[config.mk]
export PLATFORM = ihp-sg13g2
export DESIGN_NAME = alu_execute_flat
export DESIGN_NICKNAME = d
export VERILOG_FILES = /design/src/rtl/alu_execute_if.sv /design/src/rtl/alu_execute.sv /design/src/flat_wrapper.sv
export SDC_FILE = /design/constraint.sdc
export NUM_CORES = 1
export LEC_CHECK = 0
export BUFFER_PORTS_ARGS = -buffer_cell sg13g2_buf_2
export CAP_MARGIN = 30
export CORE_ASPECT_RATIO = 0.75
export CORE_MARGIN = 17
export CORE_UTILIZATION = 35
export CTS_CLUSTER_SIZE = 4
export DETAILED_ROUTE_END_ITERATION = 16
export PLACE_DENSITY = 0.53
export SYNTH_ARGS = -nofsm -noshare
export SYNTH_HDL_FRONTEND = slang
export SYNTH_SLANG_ARGS = --single-unit
[constraint.sdc]
create_clock -name clk -period 3.6 [get_ports clk]
set_clock_uncertainty 0.2 [all_clocks]
set_input_delay 0.72 -clock clk [delete_from_list [all_inputs] [get_ports clk]]
set_output_delay 0.72 -clock clk [all_outputs]
set_load 0.005 [all_outputs]
[src/rtl/alu_execute_if.sv]
// rtl/alu_execute_if.sv - operation/result handshake bundle for alu_execute
interface alu_execute_if #(
   parameter int DATA_WIDTH = 32
);
   logic                  in_valid_i;
   logic                  in_ready_o;
   logic [3:0]            alu_ctrl_i;
   logic                  branch_i;
   logic [DATA_WIDTH-1:0] a_i;
   logic [DATA_WIDTH-1:0] b_i;
   logic                  out_valid_o;
   logic                  out_ready_i;
   logic [DATA_WIDTH-1:0] result_o;
   logic                  zero_o;
   logic                  branch_taken_o;

   modport master (
      output in_valid_i, alu_ctrl_i, branch_i, a_i, b_i, out_ready_i,
      input  in_ready_o, out_valid_o, result_o, zero_o, branch_taken_o
   );

   modport slave (
      input  in_valid_i, alu_ctrl_i, branch_i, a_i, b_i, out_ready_i,
      output in_ready_o, out_valid_o, result_o, zero_o, branch_taken_o
   );
endinterface

[src/rtl/alu_execute.sv]
// rtl/alu_execute.sv - RV32I execute ALU, iterative shifter; ALU_FAST_SHIFT_EN selects a barrel shifter
module alu_execute #(
   parameter int DATA_WIDTH = 32,
   parameter int SHAMT_W    = $clog2(DATA_WIDTH)
) (
   input  logic         clk,
   input  logic         rst,
   alu_execute_if.slave bus
);
   localparam logic [2:0] OP_ADD  = 3'b000;
   localparam logic [2:0] OP_SLL  = 3'b001;
   localparam logic [2:0] OP_AND  = 3'b010;
   localparam logic [2:0] OP_OR   = 3'b011;
   localparam logic [2:0] OP_XOR  = 3'b100;
   localparam logic [2:0] OP_SLT  = 3'b101;
   localparam logic [2:0] OP_SR   = 3'b110;
   localparam logic [2:0] OP_SLTU = 3'b111;

`ifdef ALU_FAST_SHIFT_EN
   typedef enum logic {IDLE, RESP} state_t;
`else
   typedef enum logic [1:0] {IDLE, RESP, SHIFT} state_t;
`endif

   state_t                state_q, state_d;
   logic [DATA_WIDTH-1:0] result_q, result_d;
   logic                  taken_q, taken_d;
`ifndef ALU_FAST_SHIFT_EN
   logic [SHAMT_W-1:0]    cnt_q, cnt_d;
   logic                  left_q, left_d;
   logic                  arith_q, arith_d;
`endif

   logic [2:0]            op;
   logic                  f7;
   logic [SHAMT_W-1:0]    shamt;
   logic                  is_shift;
   logic [DATA_WIDTH-1:0] diff;
   logic                  eq, lt, ltu;
   logic [DATA_WIDTH-1:0] op_result;
   logic                  cond;
   logic                  in_ready, out_valid;

   assign op       = bus.alu_ctrl_i[2:0];
   assign f7       = bus.alu_ctrl_i[3];
   assign shamt    = bus.b_i[SHAMT_W-1:0];
   assign is_shift = !bus.branch_i && (op == OP_SLL || op == OP_SR);
   assign diff     = bus.a_i - bus.b_i;
   assign eq       = (bus.a_i == bus.b_i);
   assign lt       = ($signed(bus.a_i) < $signed(bus.b_i));
   assign ltu      = (bus.a_i < bus.b_i);

   // Iterative build: a shift's value here is only used for shamt 0 (result = a).
   always_comb begin
      op_result = '0;
      if (bus.branch_i) begin
         op_result = diff;
      end else begin
         case (op)
            OP_ADD:  op_result = f7 ? diff : bus.a_i + bus.b_i;
`ifdef ALU_FAST_SHIFT_EN
            OP_SLL:  op_result = bus.a_i << shamt;
            OP_SR:   op_result = f7 ? DATA_WIDTH'($signed(bus.a_i) >>> shamt) : bus.a_i >> shamt;
`else
            OP_SLL:  op_result = bus.a_i;
            OP_SR:   op_result = bus.a_i;
`endif
            OP_AND:  op_result = bus.a_i & bus.b_i;
            OP_OR:   op_result = bus.a_i | bus.b_i;
            OP_XOR:  op_result = bus.a_i ^ bus.b_i;
            OP_SLT:  op_result = {{(DATA_WIDTH-1){1'b0}}, lt};
            OP_SLTU: op_result = {{(DATA_WIDTH-1){1'b0}}, ltu};
            default: op_result = '0;
         endcase
      end
   end

   always_comb begin
      cond = 1'b0;
      case (op)
         3'b000:  cond = eq;
         3'b001:  cond = !eq;
         3'b100:  cond = lt;
         3'b101:  cond = !lt;
         3'b110:  cond = ltu;
         3'b111:  cond = !ltu;
         default: cond = 1'b0;
      endcase
   end

   always_comb begin
      state_d   = state_q;
      result_d  = result_q;
      taken_d   = taken_q;
      in_ready  = 1'b0;
      out_valid = 1'b0;
`ifndef ALU_FAST_SHIFT_EN
      cnt_d     = cnt_q;
      left_d    = left_q;
      arith_d   = arith_q;
`endif
      case (state_q)
         IDLE: in_ready = 1'b1;
         RESP: begin
            out_valid = 1'b1;
            in_ready  = bus.out_ready_i;
            if (bus.out_ready_i) state_d = IDLE;
         end
`ifndef ALU_FAST_SHIFT_EN
         SHIFT: begin
            // result_q doubles as the working register while out_valid is low
            if (left_q) result_d = {result_q[DATA_WIDTH-2:0], 1'b0};
            else        result_d = {arith_q & result_q[DATA_WIDTH-1], result_q[DATA_WIDTH-1:1]};
            cnt_d = cnt_q - 1'b1;
            if (cnt_q == SHAMT_W'(1)) state_d = RESP;
         end
`endif
         default: state_d = IDLE;
      endcase

      if (bus.in_valid_i && in_ready) begin
         result_d = op_result;
         taken_d  = bus.branch_i & cond;
         state_d  = RESP;
`ifndef ALU_FAST_SHIFT_EN
         if (is_shift && shamt != '0) begin
            result_d = bus.a_i;
            taken_d  = 1'b0;
            cnt_d    = shamt;
            left_d   = (op == OP_SLL);
            arith_d  = (op == OP_SR) && f7;
            state_d  = SHIFT;
         end
`endif
      end
   end

   always_ff @(posedge clk) begin
      if (rst) begin
         state_q  <= IDLE;
         result_q <= '0;
         taken_q  <= 1'b0;
`ifndef ALU_FAST_SHIFT_EN
         cnt_q    <= '0;
         left_q   <= 1'b0;
         arith_q  <= 1'b0;
`endif
      end else begin
         state_q  <= state_d;
         result_q <= result_d;
         taken_q  <= taken_d;
`ifndef ALU_FAST_SHIFT_EN
         cnt_q    <= cnt_d;
         left_q   <= left_d;
         arith_q  <= arith_d;
`endif
      end
   end

`ifdef ALU_FAST_SHIFT_EN
   logic unused_shift_flag;
   assign unused_shift_flag = is_shift;
`endif

   assign bus.in_ready_o     = in_ready;
   assign bus.out_valid_o    = out_valid;
   assign bus.result_o       = result_q;
   assign bus.zero_o         = (result_q == '0);
   assign bus.branch_taken_o = taken_q;
endmodule

[src/flat_wrapper.sv]
// flat-port wrapper written by rule: the top's interface ports become plain ports
module alu_execute_flat 
#(
   parameter int DATA_WIDTH = 32,
   parameter int SHAMT_W    = $clog2(DATA_WIDTH)
)
  (clk, rst, bus_in_valid_i, bus_alu_ctrl_i, bus_branch_i, bus_a_i, bus_b_i, bus_out_ready_i, bus_in_ready_o, bus_out_valid_o, bus_result_o, bus_zero_o, bus_branch_taken_o);
  alu_execute_if #(.DATA_WIDTH(DATA_WIDTH)) bus_i ();
  input  logic clk;
  input  logic rst;
  input wire logic [$bits(bus_i.in_valid_i)-1:0] bus_in_valid_i;
  input wire logic [$bits(bus_i.alu_ctrl_i)-1:0] bus_alu_ctrl_i;
  input wire logic [$bits(bus_i.branch_i)-1:0] bus_branch_i;
  input wire logic [$bits(bus_i.a_i)-1:0] bus_a_i;
  input wire logic [$bits(bus_i.b_i)-1:0] bus_b_i;
  input wire logic [$bits(bus_i.out_ready_i)-1:0] bus_out_ready_i;
  output wire logic [$bits(bus_i.in_ready_o)-1:0] bus_in_ready_o;
  output wire logic [$bits(bus_i.out_valid_o)-1:0] bus_out_valid_o;
  output wire logic [$bits(bus_i.result_o)-1:0] bus_result_o;
  output wire logic [$bits(bus_i.zero_o)-1:0] bus_zero_o;
  output wire logic [$bits(bus_i.branch_taken_o)-1:0] bus_branch_taken_o;
  assign bus_i.in_valid_i = bus_in_valid_i;
  assign bus_i.alu_ctrl_i = bus_alu_ctrl_i;
  assign bus_i.branch_i = bus_branch_i;
  assign bus_i.a_i = bus_a_i;
  assign bus_i.b_i = bus_b_i;
  assign bus_i.out_ready_i = bus_out_ready_i;
  assign bus_in_ready_o = bus_i.in_ready_o;
  assign bus_out_valid_o = bus_i.out_valid_o;
  assign bus_result_o = bus_i.result_o;
  assign bus_zero_o = bus_i.zero_o;
  assign bus_branch_taken_o = bus_i.branch_taken_o;
  alu_execute #(.DATA_WIDTH(DATA_WIDTH), .SHAMT_W(SHAMT_W)) u_core (.clk(clk), .rst(rst), .bus(bus_i));
endmodule
# Word-level counts from Yosys, hierarchy flattened
# Index checks and enable logic that the tools add are counted.
# op_classes
n_addsub,3
mul,0
n_div,0
order_cmp,2
n_eq_ne,14
n_shift,0
n_mux,19
bitwise_logic,5
reduce_logical,17
# op_table
operator,n
$pmux 32 s7,1
$mux 32,6
$lt 32x32->1,2
$add 32x32->32,1
$and 32x32->32,1
$eq 32x32->1,1
$logic_not 32->1,1
$or 32x32->32,1
$sub 32x32->32,1
$xor 32x32->32,1
$mux 5,3
$eq 3x3->1 const B,4
$mux 2,4
$eq 3x2->1 const B,2
$pmux 1 s6,1
$pmux 2 s3,1
$eq 5x1->1 const B,1
$reduce_bool 5->1,1
$sub 5x1->5 const B,1
$logic_and 1x1->1,4
$logic_not 1->1,4
$eq 3x1->1 const B,1
$logic_not 3->1,1
$ne 3x1->1 const B,1
13 further kinds,15
# word_totals
reg_bits,42
latchBits,0
ram_bits,0
romBits,0
word_cells,66
n_memories,0

# Longest topological paths before layout
# Gate-level depths: netlist of the first run.
# logic_depth
depth_word,6
mapped_depth,16
ltp_nobuf,12

# Worst setup path after synthesis of the first run
# No wires, ideal clock.
# synth_timing
path_kind,input to register
from,in bus_b_i[1]
to,reg u_core.result_q[19] (netlist: u_core.bus.result_o[19])
arrival_ps,2349
path_slack_ps,912
stages,14
n_path_buf,2
cell_sequence,buf_8 nand2b_2 a221oi_1 nor3_2 or3_1 a21o_1 nand3_1 buf_4 a21oi_1 nor4_2 mux2_1 o21ai_1 a221oi_1 a221oi_1
# synth_via
elab_chain_len,6
elab_cells_between_ends,9
classes_between,2 x add/sub; 5 x mux; 2 x reduce/logical
# synth_lines
item,line,source
from (decl),flat_wrapper.sv:15,input wire logic [$bits(bus_i.b_i)-1:0] bus_b_i;
$add 32x32->32 / $sub 32x32->32 (equally long branches),"alu_execute.sv:60, alu_execute.sv:48",
$mux 32,alu_execute.sv:60,OP_ADD: op_result = f7 ? diff : bus.a_i + bus.b_i;
$pmux 32 s7,alu_execute.sv:59,case (op)
$mux 32,alu_execute.sv:56,if (bus.branch_i) begin
$mux 32 *,alu_execute.sv:126,if (is_shift && shamt != '0) begin
$mux 32 *,alu_execute.sv:121,if (bus.in_valid_i && in_ready) begin
to (signal assigned),alu_execute.sv:150,result_q <= result_d;
to (decl),alu_execute.sv:26,"logic [DATA_WIDTH-1:0] result_q, result_d;"
# Mark *: on every way between the ends. The rest lies on a longest branch, timed or not.
# A chain may end at the register's enable or synchronous reset.

# Worst setup path after layout of the first run
# layout_timing
from,in bus_b_i[10]
to,reg u_core.result_q[0] (netlist: u_core.bus.result_o[0])
# layout_via
elab_chain_len,5
elab_cells_between_ends,6
classes_between,2 x order compare; 4 x mux
# layout_lines
item,line
"$lt 32x32->1, on equally long branches","alu_execute.sv:50, alu_execute.sv:51"
$pmux 32 s7 *,alu_execute.sv:59
$mux 32 *,alu_execute.sv:56
$mux 32 *,alu_execute.sv:126
$mux 32 *,alu_execute.sv:121
# Marked as above.

==> results of run 1 <==
-- registers in the layout, summed over array words and instances (netlist names) --
| register | cells |
|---|---|
| u_core.left_q | 1 |
| u_core.bus.branch_taken_o | 1 |
| u_core.arith_q | 1 |
| u_core.cnt_q | 5 |
| u_core.state_q | 2 |
| u_core.bus.result_o | 32 |
-- Yosys cell counts, types with 20 or more instances --
library cell    n  area share [%]
a21o_1         30             2.5
nor2_1        138             6.5
dfrbpq_1       42              13
xnor2_1        72             6.8
nand2_1       136             6.4
and2_1         26             1.5
nor3_1         44             2.6
xor2_1         27             2.5
nand2b_1       48             2.8
nor2b_1        44             2.6
a22oi_1        27             1.9
o21ai_1       217              13
buf_1          91             4.3
nand3_1        42             2.5
a21oi_1       144             8.4
inv_1          58             2.0
a221oi_1       62             5.8
nor4_1         20             1.4
-- final cells by class --
type,instances,area share (%)
Clock buffer,9,1.29
Clock inverter,6,0.198
Inverter,62,2.09
Multi-Input combinational cell,1169,70.2
Sequential cell,42,12.5
Tie cell,42,1.85
Timing Repair Buffer,242,11.9
-- how the worst max path moves through the flow --
stage / start / endpoint / slack, ns / cells after the start
3_3_place_gp: bus_b_i[10] / u_core.bus.result_o[0] / 0.36 / 14
2_1_floorplan: bus_b_i[1] / u_core.bus.result_o[19] / 0.91 / 14
6_report: bus_b_i[10] / u_core.bus.result_o[0] / 0.46 / 14
5_1_grt: bus_a_i[5] / u_core.bus.result_o[0] / 0.22 / 14
3_5_place_dp: bus_b_i[10] / u_core.bus.result_o[0] / 0.32 / 14
4_1_cts: bus_b_i[10] / u_core.bus.result_o[0] / 0.50 / 14
-- logic make-up after synthesis --
logic type | share of synthesized area [%]
AOI/OAI and AO/OA | 31.8
xor gates and xnor gates | 9.29
buffers and inverters | 12.0
DFF | 13.3
muxes | 1.29
other | 0.0469
and+or+nand+nor | 32.3
-- power by group --
part / total (µW) / internal, µW / switching (µW)
combinational: 781 / 297 / 484
clock: 334 / 189 / 143
sequential: 726 / 688 / 37.7
total: 1840 / 1170 / 665
-- cell usage in the layout (no fill, tap or decap), types with 3 or more instances in the layout --
cell,Yosys,layout
or2_1,14,14
nor4_1,20,20
nor3_1,44,44
nor2_1,138,138
o21ai_1,217,217
a21oi_1,144,144
buf_2,17,110
a21oi_2,5,5
nand3_1,42,42
nand2_1,136,136
or3_1,7,7
mux2_1,11,11
nand2b_2,5,5
inv_2,4,4
inv_1,58,64
nand2b_1,48,48
and3_1,10,10
nor2b_1,44,44
nand3b_1,7,7
buf_8,17,9
nor3_2,3,3
and2_1,26,26
dfrbpq_1,42,42
and4_1,3,3
xnor2_1,72,72
nand4_1,14,14
a22oi_1,27,27
or4_1,4,4
a21o_1,30,30
xor2_1,27,27
buf_1,91,132
a221oi_1,62,62
tiehi,1,42
-- routing by layer --
layer / vias up / GRT usage, % / part of all wire (%)
Metal3: 281 / 16.7 / 47
Metal5: - / 0 / 0.039
Metal2: 4827 / 22.7 / 49
Metal1: 5230 / - / -
Metal4: 6 / 0.221 / 3.6
-- metrics by stage --
stage                     power, µW  worst slack (ns)  util [%]
final                          1840             0.456      38.2
after global routing           1950             0.223      38.2
after global placement         1500             0.362      37.7
after CTS                      1840             0.504      38.2
after floorplan                1280             0.912         -
after detailed placement       1500             0.321      37.7
-- worst register-to-register path: stages, from the launching register on --
cell      delay, ns
dfrbpq_1       0.20
nor2b_1        0.29
buf_1          0.21
buf_1          0.20
buf_1          0.18
nand3_1        0.12
a21oi_1        0.11
nand2_1        0.07
a21oi_1        0.07
o21ai_1        0.06
a21o_1         0.12
==> results.py, run 1 <==
metrics = {
    "place": {
        "placed_cells": 1557,
        "dpl.hpwl_mm": 37.9,
        "gp_congestion": 0.520,
        "placed_area_um2": 16200,
        "io_buffers": 108,
    },
    "critical_path": {
        "slowest_delay_ns": 0.43,
        "r2r-start": "u_core.state_q[1]",
        "r2r_end": "u_core.bus.result_o[29]",
        "worstSetupStartpointType": "input pin",
        "crit_fanout": 6,
        "path_class": "in -> reg",
        "cp.required_ns": 3.44,
        "reg2reg_slack_ns": 1.66,
        "worstPathCellList": "buf_2, buf_1, nand2b_1, a221oi_1, or4_1, nand3_1, nand2_1, a221oi_1, nor2_1, a221oi_1, nor2_2, o21ai_1, nand4_1, a21oi_1",
        "path_delay_family": "compound AO/OA/AOI/OAI gates",
        "crit_top_cell": "a221oi_1",
        "critPathArrivalTime_ns": 2.99,
        "critPathBufInv": 2,
        "ff2ff_path_depth": 10,
        "critPathSlowestCell": "a221oi_1",
        "worstSetupEndpointType": "register",
    },
    "timing": {
        "holdWs_ns": 0.102,
        "worst_slew_pin_slew_ns": 0.443,
        "hold_viol_final": 0,
        "clock.fmax_mhz": 318,
        "setup_violations": 0,
        "fin_crit_sh_pct": 87.3,
        "grt_setup_unrepaired": "false",
        "slew_headroom_pct": 82.3,
        "drv_fanout": 0,
        "period_minus_slack_ns": 3.14,
        "fin_setup_tns_ns": 0,
        "slew_viol_final": 0,
    },
    "floorplan": {
        "die-width_um": 277,
        "pin_count": 109,
        "taps": 0,
        "fp.dieH_um": 216,
        "die-area_um2": 59800,
        "num_rows": 47,
        "coreArea_um2": 43100,
        "initial_core_util_pct": 35.9,
    },
    "global_route": {
        "first_global_vias": 10200,
        "grt-ovfl-total": 0,
        "antenna_found_initial": 0,
        "track_usage_pct": 9.77,
        "grt_start_max_net_pins": 9,
        "grt_pass1_wl_mm": 69.6,
    },
    "layout": {
        "diodes": 0,
        "multiInputGateArea_um2": 11600,
        "register_area_um2": 2060,
        "fillers": 2992,
        "final_cell_area_um2": 16500,
        "fin_cells": 1572,
        "drive_gt1_share_pct": 9.22,
        "area_delta_synth_final_pct": 6.40,
        "nNetsFinal": 1641,
    },
    "yosys": {
        "ys_warn_count": 1,
        "synthCells": 1417,
        "seq_area_frac_synth_pct": 13.3,
        "synthesis.area_um2": 15500,
        "avgSynthCellArea_um2": 10.9,
        "synth.distinct_cells": 41,
        "synthFlopType": "dfrbpq_1",
        "synth-seq-cells": 42,
    },
    "clock_network": {
        "cts_htree_levels": 3,
        "cts_root_buffer": "buf_8",
        "clkLatencyLatePin_ns": 0.18,
        "cts_tree": "built",
        "cts.sink_count": 42,
        "path_clk_slew_ns": 0.03,
        "cts_made_buffers": 9,
        "cts_hold_buf": 0,
        "postCtsSetupRepairBufs": 0,
        "clk_path_buf_depth": 2,
        "post_cts_resized": 0,
    },
    "drt": {
        "drc": 0,
        "routed_wl_mm": 45.7,
        "drt-initial-drc-count": 558,
        "num_vias": 10300,
        "first_pass_iters": 5,
        "routed_via_density": 6.58,
        "wl_per_cell_um": 29.1,
        "ant_nets": 0,
        "wl_metal2_mm": 22.4,
        "route.metal3.wl_mm": 21.6,
        "wl_metal4_mm": 1.63,
    },
    "outcome": {
        "outcome": "completed",
    },
    "job": {
        "drv_cap": 0,
    },
    "worst_hold_path": {
        "hold_depth": 2,
        "hold_class": "reg -> reg",
        "hold_path_end": "u_core.arith_q",
        "min_from": "u_core.arith_q",
    },
    "power_and_ir_drop": {
        "power_leakage_uw": 1.69,
        "p_per_area_nw_per_um2": 112,
        "peakVddDrop_uv": 2120,
    },
}
Power figures use the tool's default switching activity.
==> run 2, diff against run 1 <==
--- a/config.mk
+++ b/config.mk
@@ -7,12 +7,14 @@
 export LEC_CHECK = 0
 export BUFFER_PORTS_ARGS = -buffer_cell sg13g2_buf_2
 export CAP_MARGIN = 30
+export CELL_PAD_IN_SITES_DETAIL_PLACEMENT = 0
+export CELL_PAD_IN_SITES_GLOBAL_PLACEMENT = 1
 export CORE_ASPECT_RATIO = 0.75
 export CORE_MARGIN = 17
 export CORE_UTILIZATION = 35
 export CTS_CLUSTER_SIZE = 4
 export DETAILED_ROUTE_END_ITERATION = 16
-export PLACE_DENSITY = 0.53
+export PLACE_DENSITY = 0.68
 export SYNTH_ARGS = -nofsm -noshare
 export SYNTH_HDL_FRONTEND = slang
 export SYNTH_SLANG_ARGS = --single-unit
==> run 2 against run 1 <==
Against the previous run:
- global-route usage rose by 0.13 points
- worst hold slack improved by 0.0026 ns
- count of clock-buffer cells in the layout did not move
- largest cell class unchanged
==> results.py, run 2 (synthesis results as in run 1) <==
metrics = {
    "drt": {
        "first_pass_iters": 5,
        "routed_wl_mm": 46.5,
        "wl_per_cell_um": 29.5,
        "drc": 0,
        "route.metal3.wl_mm": 22.3,
        "wl_metal4_mm": 1.75,
        "num_vias": 10400,
        "wl_metal2_mm": 22.4,
        "ant_nets": 0,
        "routed_via_density": 6.57,
        "drt-initial-drc-count": 695,
    },
    "job": {
        "drv_cap": 0,
    },
    "power_and_ir_drop": {
        "seqPwrFrac_pct": 39.5,
        "power.internal_uw": 1180,
        "swShare_pct": 36.1,
        "peakVddDrop_uv": 2420,
        "pwr-share-comb_pct": 42.6,
        "p_per_area_nw_per_um2": 112,
        "p_sw_uw": 665,
        "power_leakage_uw": 1.69,
        "clkPwrFrac_pct": 17.9,
    },
    "clock_network": {
        "path_clk_slew_ns": 0.03,
        "cts_made_buffers": 9,
        "cts_hold_buf": 0,
        "cts_htree_levels": 3,
        "cts.sink_count": 42,
        "post_cts_resized": 0,
        "clkLatencyLatePin_ns": 0.18,
        "clk_path_buf_depth": 2,
        "cts_root_buffer": "buf_8",
        "postCtsSetupRepairBufs": 0,
        "cts_tree": "built",
    },
    "critical_path": {
        "critPathSlowestCell": "a221oi_1",
        "r2r_end": "u_core.bus.branch_taken_o",
        "ff2ff_path_depth": 8,
        "path_class": "in -> reg",
        "cp.required_ns": 3.45,
        "worstPathCellList": "buf_2, buf_1, nand2b_2, a21oi_2, nor2b_1, a221oi_1, o21ai_1, and4_2, nor2_1, a221oi_1, nor2_2, o21ai_1, nand4_1, a21oi_1",
        "critPathArrivalTime_ns": 3.08,
        "crit_fanout": 8,
        "reg2reg_slack_ns": 1.44,
        "critPathBufInv": 2,
        "worstSetupStartpointType": "input pin",
        "r2r-start": "u_core.state_q[1]",
        "path_delay_family": "compound AO/OA/AOI/OAI gates",
        "worstSetupEndpointType": "register",
        "slowest_delay_ns": 0.48,
    },
    "worst_hold_path": {
        "hold_class": "reg -> reg",
        "hold_depth": 2,
        "min_from": "u_core.arith_q",
        "hold_path_end": "u_core.arith_q",
    },
    "floorplan": {
        "taps": 0,
        "coreArea_um2": 43100,
        "pin_count": 109,
        "num_rows": 47,
        "die-width_um": 277,
        "die-area_um2": 59800,
        "initial_core_util_pct": 35.9,
        "fp.dieH_um": 216,
    },
    "outcome": {
        "outcome": "completed",
    },
    "place": {
        "gp_congestion": 0.527,
        "dp_slack_ns": 0.243,
        "io_buffers": 108,
        "dpl.hpwl_mm": 38.7,
    },
    "timing": {
        "fin_setup_tns_ns": 0,
        "slew_headroom_pct": 79.5,
        "slew_viol_final": 0,
        "worst_slew_pin_slew_ns": 0.513,
        "clock.fmax_mhz": 310,
        "setup_violations": 0,
        "period_minus_slack_ns": 3.23,
        "drv_fanout": 0,
        "finalWorstSetupSlack_ns": 0.370,
        "fin_crit_sh_pct": 89.7,
        "hold_viol_final": 0,
        "grt_setup_unrepaired": "false",
    },
    "global_route": {
        "first_global_vias": 10300,
        "grt_pass1_wl_mm": 70.5,
        "track_usage_pct": 9.89,
        "grt_start_max_net_pins": 9,
        "grt-ovfl-total": 0,
        "antenna_found_initial": 0,
    },
    "layout": {
        "drive_gt1_share_pct": 9.26,
        "utilization_pct": 38.3,
        "largest_reg_flops": 32,
        "mostFrequentLayoutCell": "o21ai_1",
        "fillers": 2986,
        "most-common-layout-cells": "217 x o21ai_1, 144 x a21oi_1, 138 x nor2_1",
        "diodes": 0,
        "nNetsFinal": 1646,
        "area_delta_synth_final_pct": 6.65,
    },
}
## run 2: how the worst max path moves through the flow
stage | start | cells past startpoint | slack, ns | end
detailed placement | bus_a_i[5] | 14 | 0.24 | u_core.bus.result_o[0]
CTS | bus_a_i[5] | 14 | 0.43 | u_core.bus.result_o[0]
global route | bus_b_i[10] | 14 | 0.18 | u_core.bus.result_o[0]
global placement | bus_b_i[10] | 14 | 0.35 | u_core.bus.result_o[31]
floorplan | bus_b_i[1] | 14 | 0.91 | u_core.bus.result_o[19]
finish | bus_a_i[5] | 14 | 0.37 | u_core.bus.result_o[0]
## run 2: tightest hold or removal path, delay by kind of cell (launching register included)
family             cells  cell delay, ns
AOI/OAI and AO/OA      1            0.07
and+or+nand+nor        1            0.03
DFF                    1            0.18
## run 2: layout make-up
cell class                 count  area, µm²  share of cell area (%)
inverter                      62        345                    2.09
sequential                    42       2060                    12.5
multi-input combinational   1169      11600                    70.0
tie                           42        305                    1.85
clock inverter                 6       32.7                   0.198
timing repair buffer         247       1990                    12.1
clock buffer                   9        212                    1.29
## run 2: power by group through the flow
stage | sequential (µW) | combinational [µW] | clock, µW
floorplan | 718 | 563 | 0
global placement | 734 | 772 | 0
detailed placement | 734 | 775 | 0
CTS | 728 | 779 | 333
global route | 733 | 866 | 351
finish | 727 | 785 | 329
## run 2: routing by layer
layer   global-route usage (%)  vias up  share of wire (%)
Metal1                       -     5240                  -
Metal2                    22.9     4840                 48
Metal3                    17.0      278                 48
Metal4                   0.185        2                3.8
Metal5                       0        -              0.022
## run 2: metrics by stage
stage / power, µW / cell area, µm² / cells / hold slack (ns)
global route: 1950 / 16500 / 1577 / 0.123
global placement: 1510 / 16300 / 1562 / 0.0970
detailed placement: 1510 / 16300 / 1562 / 0.100
finish: 1840 / 16500 / 1577 / 0.104
floorplan: 1280 / 15800 / 1458 / 0.0813
CTS: 1840 / 16500 / 1577 / 0.109
==> run 3, diff against run 2 <==
--- a/config.mk
+++ b/config.mk
@@ -15,6 +15,7 @@
 export CTS_CLUSTER_SIZE = 4
 export DETAILED_ROUTE_END_ITERATION = 16
 export PLACE_DENSITY = 0.68
+export REMOVE_ABC_BUFFERS = 1
 export SYNTH_ARGS = -nofsm -noshare
 export SYNTH_HDL_FRONTEND = slang
 export SYNTH_SLANG_ARGS = --single-unit
==> run 3 against run 2 <==
Against the previous run:
- largest cell class unchanged
- critical path type unchanged
- utilization about the same
- via count decreased by 0.68%
- cell area hardly changed
- critical path depth is the same
- die area unchanged
==> results.py, run 3 (synthesis results as in run 1) <==
metrics = {
    "layout": {
        "utilization_pct": 38.4,
        "diodes": 0,
        "fin_cells": 1579,
        "mostFrequentLayoutCell": "o21ai_1",
        "drive_gt1_share_pct": 9.12,
        "nNetsFinal": 1648,
        "most-common-layout-cells": "217 x o21ai_1, 144 x a21oi_1, 140 x buf_1",
        "fillers": 2972,
        "largest_reg_flops": 32,
        "area_delta_synth_final_pct": 6.72,
    },
    "global_route": {
        "first_global_vias": 10300,
        "grt-ovfl-total": 0,
        "grt_start_max_net_pins": 9,
        "antenna_found_initial": 0,
        "grt_pass1_wl_mm": 71.1,
        "track_usage_pct": 10.1,
    },
    "power_and_ir_drop": {
        "power.internal_uw": 1180,
        "pwr-share-comb_pct": 42.2,
        "peakVddDrop_uv": 1980,
        "p_sw_uw": 672,
        "seqPwrFrac_pct": 39.5,
        "clkPwrFrac_pct": 18.2,
        "p_per_area_nw_per_um2": 112,
        "swShare_pct": 36.4,
        "power_leakage_uw": 1.69,
    },
    "outcome": {
        "outcome": "completed",
    },
    "critical_path": {
        "crit_fanout": 7,
        "path_class": "in -> reg",
        "crit_path_start": "bus_b_i[1]",
        "cp.required_ns": 3.46,
        "reg2reg_slack_ns": 1.38,
        "worstSetupEndpointType": "register",
        "r2r-start": "u_core.state_q[1]",
        "r2r_end": "u_core.bus.branch_taken_o",
        "critPathSlowestCell": "a221oi_1",
        "ff2ff_path_depth": 8,
        "slowest_delay_ns": 0.43,
        "crit_end": "u_core.bus.result_o[31]",
        "worstSetupStartpointType": "input pin",
        "critPathArrivalTime_ns": 3.04,
        "worstPathCellList": "buf_2, buf_1, nor2b_1, o21ai_1, and4_1, o21ai_1, a21oi_2, a221oi_1, nor2_1, a221oi_1, nor2_2, xnor2_1, a21oi_1, and4_1",
    },
    "clock_network": {
        "cts_tree": "built",
        "clkLatencyLatePin_ns": 0.18,
        "cts_made_buffers": 9,
        "clk_path_buf_depth": 2,
        "cts_htree_levels": 3,
        "cts_root_buffer": "buf_8",
        "cts.sink_count": 42,
        "path_clk_slew_ns": 0.03,
        "cts_hold_buf": 0,
        "postCtsSetupRepairBufs": 0,
        "post_cts_resized": 0,
    },
    "timing": {
        "hold_viol_final": 0,
        "grt_setup_unrepaired": "false",
        "fin_setup_tns_ns": 0,
        "slew_viol_final": 0,
        "clock.fmax_mhz": 315,
        "fin_crit_sh_pct": 88.3,
        "drv_fanout": 0,
        "worst_slew_pin_slew_ns": 0.464,
        "finalWorstSetupSlack_ns": 0.422,
        "slew_headroom_pct": 81.5,
        "setup_violations": 0,
        "period_minus_slack_ns": 3.18,
    },
    "drt": {
        "ant_nets": 0,
        "routed_wl_mm": 47.5,
        "routed_via_density": 6.52,
        "wl_per_cell_um": 30.1,
        "drt-initial-drc-count": 592,
        "route.metal3.wl_mm": 24.5,
        "wl_metal4_mm": 1.27,
        "drc": 0,
        "first_pass_iters": 5,
        "num_vias": 10300,
        "wl_metal2_mm": 21.5,
    },
    "place": {
        "dpl.hpwl_mm": 39.4,
        "gp_congestion": 0.496,
        "placed_cells": 1564,
        "dp_slack_ns": 0.332,
        "io_buffers": 108,
    },
    "job": {
        "drv_cap": 0,
    },
    "floorplan": {
        "initial_core_util_pct": 35.9,
        "num_rows": 47,
        "fp.dieH_um": 216,
        "pin_count": 109,
        "taps": 0,
        "die-area_um2": 59800,
        "die-width_um": 277,
        "coreArea_um2": 43100,
    },
    "worst_hold_path": {
        "min_from": "u_core.arith_q",
        "hold_class": "reg -> reg",
    },
}
[run 3: cell count changes in the layout (fill, tap and decap cells not counted)]
cell and delta:
buf_1 +4, buf_2 -2
[run 3: final cells by class]
cell class	instances	area [µm²]	area share (%)
tie	42	305	1.85
inverter	62	345	2.09
timing repair buffer	249	2000	12.1
sequential	42	2060	12.5
clock inverter	6	32.7	0.198
multi-input combinational	1169	11600	70.0
clock buffer	9	212	1.29
[run 3: worst min-delay path by stage]
stage / end / slack (ns) / depth (start not counted)
final: u_core.arith_q / 0.11 / 2
after global routing: u_core.arith_q / 0.12 / 2
after CTS: u_core.arith_q / 0.11 / 2
after detailed placement: u_core.arith_q / 0.1 / 2
after global placement: u_core.arith_q / 0.09 / 2
after floorplan: u_core.arith_q / 0.08 / 2
[run 3: worst max-delay path, delay by kind of cell]
family	cells	cell delay [ns]
AO/OA/AOI/OAI	6	1.21
AND/OR/NAND/NOR	5	0.79
buffers and inverters	2	0.19
XOR/XNOR	1	0.12
[run 3: power by group through the flow]
stage | combinational (µW) | clock [µW] | sequential [µW]
2_1_floorplan | 457 | 0 | 719
3_3_place_gp | 765 | 0 | 738
3_5_place_dp | 769 | 0 | 737
4_1_cts | 773 | 339 | 732
5_1_grt | 865 | 358 | 737
6_report | 781 | 337 | 731
[run 3: metal layers]
layer   global-route usage [%]  share of wire (%)
Metal2                    21.0                 45
Metal3                    19.2                 52
Metal4                   0.135                2.7
Metal5                   0.184               0.49
[run 3: stage by stage]
step / total power [µW] / hold slack [ns] / instance area, µm²
floorplan: 1180 / 0.0800 / 14300
global placement: 1500 / 0.0923 / 16300
detailed placement: 1510 / 0.0993 / 16300
CTS: 1840 / 0.109 / 16500
global route: 1960 / 0.122 / 16500
finish: 1850 / 0.107 / 16500
